[src/rtl/feat_pkg.sv]
// Shared defaults and types for the feature-vector transmit path into DP_main.
package feat_pkg;
    localparam int FEAT_DW       = 32;
    localparam int FEAT_NUM_COEF = 12;

    typedef enum logic [1:0] {ST_IDLE, ST_SEND, ST_GAP} tx_state_t;

    typedef logic signed [FEAT_DW-1:0] coef_t;
endpackage

[src/rtl/feat_pingpong_buf.sv]
// Two-bank frame store: one bank fills while the other is replayed; reads are combinational.
module feat_pingpong_buf #(
    parameter int NUM_COEF = 12,
    parameter int DW       = 32,
    parameter int IW       = $clog2(NUM_COEF)
) (
    input  logic          clk,
    input  logic          reset,
    input  logic          i_we,
    input  logic          i_wb,
    input  logic [IW-1:0] i_wi,
    input  logic [DW-1:0] i_wdata,
    input  logic          i_wflag,
    input  logic          i_rb,
    input  logic [IW-1:0] i_ri,
    output logic [DW-1:0] o_rdata,
    output logic          o_rflag
);
    logic [DW-1:0] r_mem [2][NUM_COEF];
    logic [1:0]    r_flag;

    always_ff @(posedge clk) begin
        if (i_we) r_mem[i_wb][i_wi] <= i_wdata;
    end

    // The vad flag belongs to the frame, so it is captured only with word 0.
    always_ff @(posedge clk or negedge reset) begin
        if (!reset) begin
            r_flag <= '0;
        end else if (i_we && i_wi == '0) begin
            r_flag[i_wb] <= i_wflag;
        end
    end

    assign o_rdata = r_mem[i_rb][i_ri];
    assign o_rflag = r_flag[i_rb];
endmodule

[src/rtl/feat_frame_tx.sv]
// Frame transmitter: collects NUM_COEF coefficients per frame into a ping-pong buffer and
// replays each complete frame as dv-strobed words separated by GAP idle cycles.
module feat_frame_tx
    import feat_pkg::*;
#(
    parameter int NUM_COEF = FEAT_NUM_COEF,
    parameter int DW       = FEAT_DW,
    parameter int GAP      = 1
) (
    input  logic          clk,
    input  logic          reset,
    input  logic [DW-1:0] coef_in,
    input  logic          coef_valid,
    output logic          coef_ready,
    input  logic          vad_in,
    input  logic          flush,
    output logic [DW-1:0] vec_out,
    output logic          dv_out,
    output logic          vad_out,
    output logic          busy
);
    localparam int            IW       = $clog2(NUM_COEF);
    localparam logic [IW-1:0] LAST     = IW'(NUM_COEF - 1);
    localparam logic [2:0]    GAP_LAST = 3'(GAP - 1);

    tx_state_t     r_state, w_state_nxt;
    logic [1:0]    r_full, w_full_nxt;
    logic          r_wb, w_wb_nxt;
    logic          r_rb, w_rb_nxt;
    logic [IW-1:0] r_wi, r_ri, w_ri_nxt;
    logic [2:0]    r_gcnt, w_gcnt_nxt;
    logic          w_we, w_wlast, w_release;
    logic [DW-1:0] w_rd_data;
    logic          w_rd_flag;
    logic          r_ready, r_dv, r_vad, r_busy;
    logic [DW-1:0] r_vec;
    logic          w_dv_d, w_vad_d, w_busy_d;
    logic [DW-1:0] w_vec_d;

    feat_pingpong_buf #(
        .NUM_COEF(NUM_COEF),
        .DW      (DW),
        .IW      (IW)
    ) u_buf (
        .clk    (clk),
        .reset  (reset),
        .i_we   (w_we),
        .i_wb   (r_wb),
        .i_wi   (r_wi),
        .i_wdata(coef_in),
        .i_wflag(vad_in),
        .i_rb   (r_rb),
        .i_ri   (r_ri),
        .o_rdata(w_rd_data),
        .o_rflag(w_rd_flag)
    );

    // Flush wins over a same-cycle transfer, whose word is dropped.
    assign w_we     = coef_valid && r_ready && !flush;
    assign w_wlast  = w_we && (r_wi == LAST);
    assign w_wb_nxt = r_wb ^ w_wlast;

    always_comb begin
        w_full_nxt = r_full;
        if (w_release) w_full_nxt[r_rb] = 1'b0;
        if (w_wlast)   w_full_nxt[r_wb] = 1'b1;
    end

    always_ff @(posedge clk or negedge reset) begin
        if (!reset) begin
            r_full  <= '0;
            r_wb    <= 1'b0;
            r_wi    <= '0;
            r_ready <= 1'b1;
        end else begin
            r_full  <= w_full_nxt;
            r_wb    <= w_wb_nxt;
            r_ready <= !w_full_nxt[w_wb_nxt];
            if (flush) begin
                r_wi <= '0;
            end else if (w_we) begin
                r_wi <= w_wlast ? '0 : r_wi + 1'b1;
            end
        end
    end

    always_ff @(posedge clk or negedge reset) begin
        if (!reset) begin
            r_state <= ST_IDLE;
            r_rb    <= 1'b0;
            r_ri    <= '0;
            r_gcnt  <= '0;
            r_dv    <= 1'b0;
            r_vec   <= '0;
            r_vad   <= 1'b0;
            r_busy  <= 1'b0;
        end else begin
            r_state <= w_state_nxt;
            r_rb    <= w_rb_nxt;
            r_ri    <= w_ri_nxt;
            r_gcnt  <= w_gcnt_nxt;
            r_dv    <= w_dv_d;
            r_vec   <= w_vec_d;
            r_vad   <= w_vad_d;
            r_busy  <= w_busy_d;
        end
    end

    always_comb begin
        w_state_nxt = r_state;
        w_rb_nxt    = r_rb;
        w_ri_nxt    = r_ri;
        w_gcnt_nxt  = r_gcnt;
        w_release   = 1'b0;
        case (r_state)
            ST_IDLE: begin
                if (r_full[r_rb]) begin
                    w_state_nxt = ST_SEND;
                    w_ri_nxt    = '0;
                end
            end
            ST_SEND: begin
                if (r_ri == LAST) begin
                    w_release = 1'b1;
                    w_rb_nxt  = !r_rb;
                    w_ri_nxt  = '0;
                    // Only a zero-gap link chains frames without the idle cycle.
                    w_state_nxt = (GAP == 0 && r_full[!r_rb]) ? ST_SEND : ST_IDLE;
                end else begin
                    w_ri_nxt    = r_ri + 1'b1;
                    w_gcnt_nxt  = '0;
                    w_state_nxt = (GAP == 0) ? ST_SEND : ST_GAP;
                end
            end
            ST_GAP: begin
                if (r_gcnt == GAP_LAST) w_state_nxt = ST_SEND;
                else                    w_gcnt_nxt  = r_gcnt + 1'b1;
            end
            default: w_state_nxt = ST_IDLE;
        endcase
    end

    always_comb begin
        w_dv_d   = (r_state == ST_SEND);
        w_vec_d  = w_dv_d ? w_rd_data : r_vec;
        w_vad_d  = (w_dv_d && r_ri == '0) ? w_rd_flag : r_vad;
        w_busy_d = (w_state_nxt != ST_IDLE);
    end

    assign coef_ready = r_ready;
    assign vec_out    = r_vec;
    assign dv_out     = r_dv;
    assign vad_out    = r_vad;
    assign busy       = r_busy;
endmodule

[config.mk]
export PLATFORM = ihp-sg13g2
export DESIGN_NAME = feat_frame_tx
export DESIGN_NICKNAME = d
export VERILOG_FILES = /design/src/rtl/feat_pkg.sv /design/src/rtl/feat_pingpong_buf.sv /design/src/rtl/feat_frame_tx.sv
export SDC_FILE = /design/constraint.sdc
export NUM_CORES = 1
export LEC_CHECK = 0
export BUFFER_PORTS_ARGS = -buffer_cell sg13g2_buf_2
export CAP_MARGIN = 10
export CORE_ASPECT_RATIO = 0.9
export CORE_MARGIN = 20
export CORE_UTILIZATION = 60
export DETAILED_ROUTE_END_ITERATION = 16
export GPL_TIMING_DRIVEN = 0
export PLACE_DENSITY = 0.85
export SYNTH_ARGS = -nofsm -noshare
export SYNTH_HDL_FRONTEND = slang
export SYNTH_SLANG_ARGS = --single-unit
[constraint.sdc]
create_clock -name clk -period 3.1 [get_ports clk]
set_clock_uncertainty 0.05 [all_clocks]
set_input_delay 0.62 -clock clk [delete_from_list [all_inputs] [get_ports clk]]
set_output_delay 0.62 -clock clk [all_outputs]
set_load 0.01 [all_outputs]
======== Word level (Yosys, flattened, before mapping) ========
Memory sizes are Yosys's and may differ from the RTL's.
Cells that the tools add are included.
operators by class
  add/subtract/negate cells ............... 3
  order comparisons ....................... 8
  eq/ne operators ......................... 7
  muxes and demuxes ....................... 35
  bitwise operators ....................... 6
  reduce and logical (&&, ||, !) cells .... 22
operators with widths
  kind                   number
  $mux W384              1
  $bmux W32 S4           1
  $demux W32 S4          1
  $mux W32               3
  $mux W4                5
  $mux W1                11
  $ge A5 B5 Y1 const B   2
  $mux W2                5
  $not A4 Y5             2
  $add A4 B1 Y4 const B  2
  $eq A4 B4 Y1 const B   2
  $logic_and A1 B1 Y1    8
  $logic_not A4 Y1       2
  $pmux W4 S2            1
  $reduce_bool A2 Y1     4
  $lt A1 B2 Y1 const B   3
  $mux W3                2
  $ne A2 B2 Y1 const B   3
  $pmux W2 S3            1
  $pmux W3 S2            1
  $lt A5 B1 Y1 const B   1
  $reduce_and A2 Y1      2
  $add A3 B1 Y3 const B  1
  $logic_not A1 Y1       3
  12 further kinds       14
word-level totals
  register bits after elaboration ......... 55
  bits in writable memories ............... 768
  output and inout port bits .............. 36
  word-level logic and storage cells ...... 95
  memories kept ........................... 1
memories
  memory       words  bits a word  rd ports  clocked after Yosys merged registers in  wr ports  RTL line                 RTL
  u_buf.r_mem  2      384          1         0                                        1         feat_pingpong_buf.sv:19  logic [DW-1:0] r_mem [2][NUM_COEF];

======== Longest topological paths before layout ========
Gate-level depths: netlist (run 1).
  word-level depth ........................ 12
  gate-level depth with buffers ........... 10
  depth with buffers taken out ............ 7

======== Modules after synthesis ========
From an unflattened synthesis (run 1), not the netlist that was laid out.
second synthesis, totals
  cell total of the unflattened synthesis .. 2470
  area total of the unflattened synthesis .. 70629.8 µm²
by module, submodules not included
  module             instances  cells each  area each (µm²)  sequential area each (µm²)
  feat_pingpong_buf  1          2300        66616.5          37721.4
  feat_frame_tx      1          170         4013.4           2596.4

======== Worst setup path after synthesis (run 1) ========
OpenSTA, ideal clock, no wires.
  kind .................................... input port to flip-flop
  start point ............................. input port flush
  end point ............................... memory u_buf.r_mem[1][225] (netlist name)
  arrival time ............................ 1.424 ns
  required time ........................... 2.932 ns
  setup slack ............................. 1.508 ns
  stages .................................. 8
  path buffers ............................ 3
  cell sequence ........................... inv_4 -> nand4_1 -> or2_1 -> buf_2 -> or3_1 -> buf_4 -> buf_8 -> mux2_1
between the ends
  longest elaborated chain between the ends .. 4
ends and longest elaborated chain
  element                          RTL line                 RTL
  start, declared                  feat_frame_tx.sv:16      input logic flush,
  $logic_not A1 Y1                 feat_frame_tx.sv:59      assign w_we = coef_valid && r_ready && !flush;
  $logic_and A1 B1 Y1              feat_frame_tx.sv:59
  $mux W1                          feat_pingpong_buf.sv:23  if (i_we) r_mem[i_wb][i_wi] <= i_wdata;
  $mux W384 (not written as such)  feat_pingpong_buf.sv:23
  end, declared                    feat_pingpong_buf.sv:19
Every way passes these cells.

======== Worst setup path in the final report (run 1) ========
  start point ............................. register r_ri[1]
  end point ............................... register r_vec[1] (netlist: vec_out[1])
between the ends
  longest elaborated chain between the ends .. 4
ends and longest elaborated chain
  element                                      RTL line                 RTL
  start, declared                              feat_frame_tx.sv:30      logic [IW-1:0] r_wi, r_ri, w_ri_nxt;
  start signal, assigned                       feat_frame_tx.sv:100     r_ri <= w_ri_nxt;
  $not A4 Y5 (not written as such)             feat_pingpong_buf.sv:35  assign o_rdata = r_mem[i_rb][i_ri];
  $bmux W32 S4                                 feat_pingpong_buf.sv:35
  $mux W32 (not written as such) (2 in a row)  feat_pingpong_buf.sv:35
  end signal, assigned                         feat_frame_tx.sv:103     r_vec <= w_vec_d;
  end, declared                                feat_frame_tx.sv:36      logic [DW-1:0] r_vec;
Every way passes these cells. The select of a mux whose other input is x is not followed.
A chain may end at the register's enable or synchronous reset.

==> results of run 1 <==
[where the power goes]
group / total [mW] / internal, mW / switching, mW
clock: 9.23 / 6.03 / 3.19
combinational: 1.02 / 0.495 / 0.529
sequential: 15.2 / 15.1 / 0.185
[worst paths after layout]
path / depth (start not counted) / endpoint / slack (ns)
min: 1 / u_buf.r_mem[0][48] / 0.26
min in group asynchronous: 3 / vec_out[19] / 0.98
max in group asynchronous: 5 / r_rb / 1.27
min reg2reg: 1 / u_buf.r_mem[0][48] / 0.26
max: 12 / vec_out[1] / 0.11
max reg2reg: 12 / vec_out[1] / 0.11
[area by class of cell]
type / count / area, µm²
buffer: 318 / 4280
inverter: 21 / 136
clock inverter: 1 / 5.44
timing repair buffer: 289 / 2170
tie: 768 / 5570
sequential: 823 / 40300
fill: 4476 / 32000
clock buffer: 129 / 5850
multi-input combinational: 1630 / 25500
[synthesized netlist by cell type, drive strengths merged, types with 3 or more instances]
library cell  instances  share of area
a21o                 25         0.0045
a21oi                42         0.0054
a221oi                9         0.0019
a22oi               139          0.021
and2                 13         0.0017
buf                 318          0.061
dfrbpq              823           0.57
inv                  21         0.0019
mux2                834           0.22
mux4                 95          0.052
nand2                28         0.0032
nand2b              159          0.021
nand3                49         0.0063
nor2                 45         0.0050
nor2b                16         0.0022
nor3                  5        0.00085
o21ai               146          0.019
or2                  11         0.0014
or3                   3        0.00054
[sequential cells by signal, summed over array words and instances (netlist names)]
signal	count
r_wb	1
busy	1
dv_out	1
r_state	2
r_wi	4
coef_ready	1
r_rb	1
u_buf.r_mem	768
r_gcnt	3
r_ri	4
u_buf.r_flag	2
vad_out	1
r_full	2
vec_out	32
[metal layers]
metal | wire length, µm | vias up
Metal1 | - | 12400
Metal2 | 82000 | 12800
Metal3 | 81700 | 1428
Metal4 | 16300 | 70
Metal5 | 992 | -
[cell families (layout without fill, tap and decap cells)]
group	Yosys count	in the layout	synth area share
compound gates	361	361	0.0521
xor+xnor	4	4	0.000827
buf+inv	339	758	0.0628
flops	823	823	0.574
mux	929	929	0.267
other cells	1	768	0.000103
simple gates	336	336	0.0432
[per-stage QoR]
stage,std cells,area (µm²),worst slack (ns),util
2_1_floorplan,3560,75800,1.51,-
3_3_place_gp,3600,76200,1.10,0.658
3_5_place_dp,3849,78000,0.109,0.673
4_1_cts,3979,83800,0.149,0.724
5_1_grt,3979,83800,0.0678,0.724
6_report,3979,83800,0.110,0.724
==> key figures, run 1 <==
Critical path
  • Worst-path cell chain: buf_4, buf_8, buf_8, buf_1, buf_8, buf_1, buf_2, buf_1, mux4_1, a22oi_1, nand3_1, mux2_1
  • Crit Path Category: flip-flop to flip-flop
  • WP buf/inv: 8
  • CP startpoint: r_ri[1]
  • CP Launch Type: flip-flop
  • Max incr delay on CP: 0.45 ns
  • Crit-path max FO: 8
  • Slowest cell on crit path: buf_1
  • Worst path required time: 3.29 ns
  • CP Capture Type: flip-flop
  • Reg-to-reg startpoint: r_ri[1]
  • CP arrival: roughly 3.2 ns
  • CP top delay family: buffers and inverters

Floorplan
  • N_taps: 0
  • Die Wd: 401 µm
  • DIE HEIGHT: 365 µm
  • Ports: 73
  • Die area: 0.146 mm²
  • Initial Utilization: 0.607
  • Core area: 0.116 mm²
  • Num rows: 85

Global routing
  • Largest net degree at the start of global routing: 17
  • Number of global-route vias before repair: 26600
  • Metal2 Use GR: 0.358
  • GRT overflow: 0
  • Routing usage on Metal3: 0.260
  • Initial antenna violation count: 1
  • Global routing's busiest layer: Metal2
  • All-Layer GR Usage: 0.159
  • First-pass GRT wire length: 249 mm
  • Global Route Metal4 Usage: 0.0271

Timing
  • Slew headroom: 0.731
  • Final Setup Violations: 0
  • Setup TNS: 0 ns
  • RSZ-0062 raised after global routing: no
  • Hold Vio Cnt, Final: 0
  • Period utilization: 0.964
  • Hold slack: 0.264 ns
  • Max-fanout violation count: 1
  • Fin. max-slew vios: 0
  • Crit path time final: ~3.0 ns
  • Least-Margin Pin Slew: 0.675 ns
  • Fmax: 334 MHz

Clock tree
  • H-tree depth: 4
  • Reg clk slew, reported paths: 0.03 ns
  • Post-CTS Hold Buffers: 0
  • TritonCTS clock tree: built
  • Clk sink count: 823
  • Root buffer cell: buf_16
  • Post-CTS setup buffer count: 0
  • Clk buf depth: 3
  • Clock latency on the worst-skew pair: around 0.36 ns
  • Post-CTS sizing: 0
  • Num CTS Buffers: 120

Drt
  • 1st-iter DRT viols: 2498
  • Drt first pass iters: 5
  • Final antenna-violating net count: 0
  • Routed vias: 26700
  • Vias per cell: 6.72
  • Routed wire length: 181 mm
  • Routed WL per cell: 45.5 µm
  • Number of remaining DRC errors: 0

Placement
  • Final HPWL DP: 139 mm
  • IO buf count: 40
  • Gp weighted congestion: 0.474

Worst hold path
  • Worst Hold Class: flip-flop to flip-flop
  • Hold Startpoint: u_buf.r_mem[0][48]

Status
  • Status: finished, violations left
  • Failing checks: fanout limit

Finish
  • Area Overhead vs Synth: 19.4%
  • Ratio of cells with drive above 1 in the final layout: 0.0988
  • Commonest non-fill, non-tap cell in the layout: mux2_1
  • Most frequent cells in the layout: mux2_1 (834), dfrbpq_1 (823), tiehi (768), buf_1 (366), nand2b_1 (158)
  • Net count, final: 4008
  • # diodes: 0

Power
  • Power, Total: 25.5 mW
  • Power density cells: 304 mW/mm²
  • Pleak: 2670 nW
  • Peak VDD IR: approximately 0.0056 V

Logic synthesis
  • Yosys reg bits: 823
  • Top FF cell, synth: dfrbpq_1
  • Seq/Total Area, Yosys: 0.574
  • YS warnings: 1
  • Synth cell types: 39
  • Synth Cell Area: 0.0702 mm²
  • Synth Area per Inst: 25.2 µm²
  • Gate Count Post-Synth: 2793

Run
  • Maxcap violations: 0
Note: power is estimated with default switching activity, not from simulation.
==> inputs of run 2 (changes only) <==
==> constraint.sdc (replaced) <==
create_clock -name clk -period 3 [get_ports clk]
set_clock_uncertainty 0.05 [all_clocks]
set_input_delay 0.3 -clock clk [delete_from_list [all_inputs] [get_ports clk]]
set_output_delay 0.3 -clock clk [all_outputs]
set_load 0.01 [all_outputs]
==> key figures, run 2 (synthesized netlist as in run 1, its figures left out) <==
Critical path
  • CP arrival: 3.03 ns
  • Reg2Reg Setup Slack: 0.16 ns
  • R2r worst-path depth: 11
  • Crit-path max FO: 8
  • CP Capture Type: flip-flop
  • FF-to-FF End: vec_out[1]
  • Crit Path Category: flip-flop to flip-flop
  • Worst path required time: ~3.2 ns
  • Reg-to-reg startpoint: r_rb
  • CP Launch Type: flip-flop

Timing
  • Fmax: 352 MHz
  • Slew headroom: 0.726
  • Hold slack: 0.0520 ns
  • Fin. max-slew vios: 0
  • Period utilization: 0.948
  • RSZ-0062 raised after global routing: no
  • Setup TNS: 0 ns
  • Least-Margin Pin Slew: about 0.69 ns
  • Hold Vio Cnt, Final: 0
  • Crit path time final: 2.84 ns
  • Max-fanout violation count: 1
  • Final Setup Violations: 0

Placement
  • Final HPWL DP: 139 mm
  • IO buf count: 40
  • Gp weighted congestion: 0.474

Clock tree
  • TritonCTS clock tree: built
  • H-tree depth: 4
  • Num CTS Buffers: 120
  • Clk sink count: 823
  • Reg clk slew, reported paths: about 0.03 ns
  • Clock latency on the worst-skew pair: 0.36 ns
  • Post-CTS setup buffer count: 0
  • Post-CTS Hold Buffers: 0
  • Clk buf depth: 3
  • Root buffer cell: buf_16
  • Post-CTS sizing: 0

Floorplan
  • Core area: 0.116 mm²
  • Die area: 0.146 mm²
  • N_taps: 0
  • Num rows: 85
  • Ports: between 70 and 80
  • Die Wd: 401 µm
  • DIE HEIGHT: 365 µm
  • Initial Utilization: 0.607

Power
  • Gate power share: 0.040
  • Pleak: 2670 nW
  • Internal: approximately 22 mW
  • Reg power frac: 0.598
  • Net Sw Power: 4.04 mW
  • Clock power frac: 0.362
  • Switching part of the total: 0.153
  • Power, Total: 26.3 mW
  • Power density cells: 314 mW/mm²
  • Peak VDD IR: 0.00580 V

Drt
  • Final antenna-violating net count: 0
  • Number of remaining DRC errors: 0
  • 1st-iter DRT viols: around 2500
  • Vias per cell: 6.74
  • Routed WL per cell: 45.5 µm
  • Drt first pass iters: 5
  • Routed wire length: 181 mm
  • Routed vias: 26800

Finish
  • Ratio of cells with drive above 1 in the final layout: 0.0995
  • Area Overhead vs Synth: 19.4%
  • # fillers: about 4500
  • # diodes: 0
  • Net count, final: between 4000 and 5000
  • Most frequent cells in the layout: mux2_1 (834), dfrbpq_1 (823), tiehi (768), buf_1 (363), nand2b_1 (158)
  • Commonest non-fill, non-tap cell in the layout: mux2_1
  • Reg with most FFs: u_buf.r_mem
  • Max reg flops: 768

Status
  • Status: finished, violations left
  • Failing checks: fanout limit

Global routing
  • First-pass GRT wire length: between 200 and 250 mm
  • All-Layer GR Usage: 0.159
  • GRT overflow: 0
  • Largest net degree at the start of global routing: 17
  • Initial antenna violation count: 1
  • Number of global-route vias before repair: 26600

Run
  • Maxcap violations: 0

Worst hold path
  • Endpoint, Worst Hold: r_wi[0]
  • Worst Hold Class: primary input to flip-flop
  • Hold depth: 2
  • Hold Startpoint: flush
[run 2: cell types whose count changed in the layout (fill, tap and decap cells not counted)]
cell	before	now
buf_1	366	363
buf_2	108	111
[run 2: power groups by stage]
stage	Clock (mW)	Combinational [mW]	Sequential, mW
after floorplan	0	0.754	15.8
after global placement	0	0.933	15.8
after detailed placement	0	1.00	15.9
after CTS	9.46	1.02	15.7
after global routing	9.84	1.14	15.8
final	9.54	1.06	15.7
[run 2: worst max-delay path by stage]
| stage | startpoint | end | slack (ns) | cells after the start |
|---|---|---|---|---|
| after detailed placement | r_ri[1] | vec_out[1] | 0.009 | 12 |
| after floorplan | r_ri[1] | vec_out[13] | 1.71 | 7 |
| final | r_rb | vec_out[1] | 0.16 | 11 |
| after global routing | r_rb | vec_out[1] | 0.12 | 11 |
| after global placement | r_ri[0] | vec_out[15] | 1.09 | 8 |
| after CTS | r_ri[1] | vec_out[1] | 0.05 | 12 |
[run 2: area by class of cell]
class                   count  area, µm²  share of cell area
plain buffers             318       4280              0.0510
clock buffers             129       5850              0.0698
clock inverters             1       5.44           0.0000649
inverters                  21        136             0.00162
multi-input cells        1630      25500               0.304
flip-flops and latches    823      40300               0.481
tie cells                 768       5570              0.0665
repair buffers            289       2180              0.0259
[run 2: metrics by stage]
stage           util  instances  area [µm²]  worst slack [ns]
2_1_floorplan      -       3560       75800              1.71
3_3_place_gp   0.658       3600       76200              1.09
3_5_place_dp   0.673       3849       78000           0.00935
4_1_cts        0.724       3979       83800            0.0491
5_1_grt        0.724       3979       83800             0.121
6_report       0.724       3979       83800             0.157
[run 2: per-layer routing]
metal,routed length (µm),track usage
Metal5,760,0.00119
Metal4,16600,0.0271
Metal3,82000,0.260
Metal2,81700,0.358
[run 2: critical path: stages (launching register included)]
cell and delay, ns:
dfrbpq_1 0.19, buf_8 0.08, buf_1 0.24, inv_1 0.21
nor2_1 0.14, buf_4 0.17, buf_1 0.42, buf_2 0.30
buf_1 0.43, a22oi_1 0.20, nand3_1 0.16, mux2_1 0.12
==> inputs of run 3 (changes only) <==
--- a/config.mk
+++ b/config.mk
@@ -7,12 +7,14 @@
 export LEC_CHECK = 0
 export BUFFER_PORTS_ARGS = -buffer_cell sg13g2_buf_2
 export CAP_MARGIN = 10
+export CELL_PAD_IN_SITES_DETAIL_PLACEMENT = 0
+export CELL_PAD_IN_SITES_GLOBAL_PLACEMENT = 1
 export CORE_ASPECT_RATIO = 0.9
 export CORE_MARGIN = 20
-export CORE_UTILIZATION = 60
+export CORE_UTILIZATION = 58
 export DETAILED_ROUTE_END_ITERATION = 16
-export GPL_TIMING_DRIVEN = 0
-export PLACE_DENSITY = 0.85
+export GPL_TIMING_DRIVEN = 1
+export PLACE_DENSITY = 0.93
 export SYNTH_ARGS = -nofsm -noshare
 export SYNTH_HDL_FRONTEND = slang
 export SYNTH_SLANG_ARGS = --single-unit
==> constraint.sdc (replaced) <==
create_clock -name clk -period 3.7 [get_ports clk]
set_clock_uncertainty 0.05 [all_clocks]
set_input_delay 0.37 -clock clk [delete_from_list [all_inputs] [get_ports clk]]
set_output_delay 0.37 -clock clk [all_outputs]
set_load 0.01 [all_outputs]
==> key figures, run 3 (synthesized netlist as in run 1, its figures left out) <==
Clock tree
  • Clk sink count: around 800
  • Post-CTS setup buffer count: 0
  • Root buffer cell: buf_16
  • Post-CTS sizing: 0
  • Num CTS Buffers: 120
  • TritonCTS clock tree: built
  • Post-CTS Hold Buffers: 0
  • Reg clk slew, reported paths: 0.03 ns
  • H-tree depth: 4
  • Clock latency on the worst-skew pair: 0.35 ns
  • Clk buf depth: 3

Status
  • Failing checks: fanout limit
  • Status: finished, violations left

Timing
  • Final Setup Violations: 0
  • Slew headroom: 0.596
  • Fmax: 416 MHz
  • Least-Margin Pin Slew: 1.01 ns
  • Hold slack: between 0.1 and 0.15 ns
  • Setup TNS: 0 ns
  • Period utilization: 0.650
  • Max-fanout violation count: 1
  • RSZ-0062 raised after global routing: no
  • Crit path time final: 2.40 ns
  • Fin. max-slew vios: 0
  • Hold Vio Cnt, Final: 0

Run
  • Maxcap violations: 0

Finish
  • Commonest non-fill, non-tap cell in the layout: mux2_1
  • Ratio of cells with drive above 1 in the final layout: 0.0651
  • Layout Cells excl Fill: 3811
  • # diodes: 0
  • Max reg flops: 768
  • Most frequent cells in the layout: mux2_1 (834), dfrbpq_1 (823), tiehi (768), buf_1 (343), nand2b_1 (158)
  • Area Overhead vs Synth: 15.0%
  • Multi-input gate area: between 0.02 and 0.03 mm²
  • Register area: 0.0403 mm²
  • Reg with most FFs: u_buf.r_mem
  • # fillers: 4931
  • Net count, final: 3840
  • Core Util, Final: 0.678

Floorplan
  • N_taps: 0
  • DIE HEIGHT: 370 µm
  • Initial Utilization: 0.590
  • Num rows: 86
  • Die Wd: about 410 µm
  • Die area: 0.151 mm²
  • Core area: 0.119 mm²
  • Ports: 73

Drt
  • Metal2 wire length: 71.6 mm
  • 1st-iter DRT viols: 1359
  • Vias per cell: 6.37
  • Top sig layer: Metal4
  • Routed WL per cell: ~37 µm
  • Routed wire length: approximately 140 mm
  • Final antenna-violating net count: 0
  • Number of remaining DRC errors: 0
  • Drt first pass iters: 5
  • Routed vias: 24300
  • DR WL Metal4: 3.49 mm
  • Metal3 wire len: between 60 and 70 mm

Power
  • Peak VDD IR: 0.00423 V
  • Clock power frac: 0.361
  • Power density cells: 263 mW/mm²
  • Internal: 18.1 mW
  • Switching part of the total: 0.149
  • Gate power share: 0.037
  • Reg power frac: 0.602
  • Pleak: 2990 nW
  • Net Sw Power: 3.15 mW

Placement
  • Final HPWL DP: approximately 100 mm
  • IO buf count: 72
  • Gp weighted congestion: about 0.48
  • Cell count after placement: ~3700

Global routing
  • Initial antenna violation count: 0
  • First-pass GRT wire length: 209 mm
  • All-Layer GR Usage: 0.121
  • Largest net degree at the start of global routing: 17
  • Number of global-route vias before repair: 25900
  • GRT overflow: 0

Critical path
  • CP Launch Type: flip-flop
  • Reg-to-reg startpoint: r_ri[1]
  • R2r worst-path depth: 9
  • Worst path required time: 3.88 ns
  • Crit-path max FO: 8
  • Crit Path Category: flip-flop to flip-flop
  • FF-to-FF End: vec_out[6]
  • CP Capture Type: flip-flop
  • Reg2Reg Setup Slack: 1.30 ns
  • CP arrival: 2.59 ns
  • CP startpoint: r_ri[1]

Worst hold path
  • Worst Hold Class: primary input to flip-flop
  • Hold Startpoint: flush
  • Hold depth: 2
  • Endpoint, Worst Hold: r_wi[0]
## run 3: changes by cell type in the layout (fill, tap and decap cells not counted)
| cell | previous run | this run |
|---|---|---|
| buf_1 | 363 | 343 |
| buf_16 | 142 | 129 |
| buf_2 | 111 | 93 |
| buf_4 | 67 | 3 |
| buf_8 | 53 | 0 |
## run 3: stage by stage
step / setup WS (ns) / cell area, µm² / power (mW)
4_1_cts: 1.33 / 80800 / 21.2
5_1_grt: 1.20 / 80800 / 21.6
3_3_place_gp: 1.34 / 74900 / 13.6
6_report: 1.30 / 80800 / 21.2
2_1_floorplan: 2.36 / 75800 / 13.4
3_5_place_dp: 1.26 / 74900 / 13.6
## run 3: area by class of cell
| cell class | instances | share of cell area |
|---|---|---|
| sequential | 823 | 0.499 |
| clock buffer | 129 | 0.0724 |
| inverter | 21 | 0.00168 |
| multi-input combinational | 1630 | 0.316 |
| clock inverter | 1 | 0.0000674 |
| tie | 768 | 0.0690 |
| timing repair buffer | 439 | 0.0418 |
## run 3: power groups by stage
stage | Combinational [mW] | Clock, mW | Sequential [mW]
floorplan | 0.611 | 0 | 12.8
global placement | 0.725 | 0 | 12.8
detailed placement | 0.749 | 0 | 12.9
CTS | 0.760 | 7.67 | 12.8
global route | 0.853 | 7.97 | 12.8
finish | 0.784 | 7.66 | 12.8
## run 3: worst max path at each step
stage,end,slack [ns],depth (start not counted)
final,vec_out[6],1.30,9
after global routing,vec_out[26],1.20,9
after CTS,vec_out[8],1.33,10
after detailed placement,u_buf.r_mem[1][71],1.26,8
after global placement,u_buf.r_mem[1][69],1.34,7
after floorplan,u_buf.r_mem[1][225],2.36,8
## run 3: critical path: stages, from the launching register on
cell	delay, ns
dfrbpq_1	0.22
buf_1	0.22
buf_1	0.34
buf_1	0.43
buf_1	0.35
mux4_1	0.31
nor2_1	0.07
a21o_1	0.10
nand3_1	0.07
mux2_1	0.12
## run 3: metal layers
layer	track usage	vias to the layer above
Metal3	0.207	515
Metal1	-	12100
Metal5	0	-
Metal4	0.00170	0
Metal2	0.282	11700
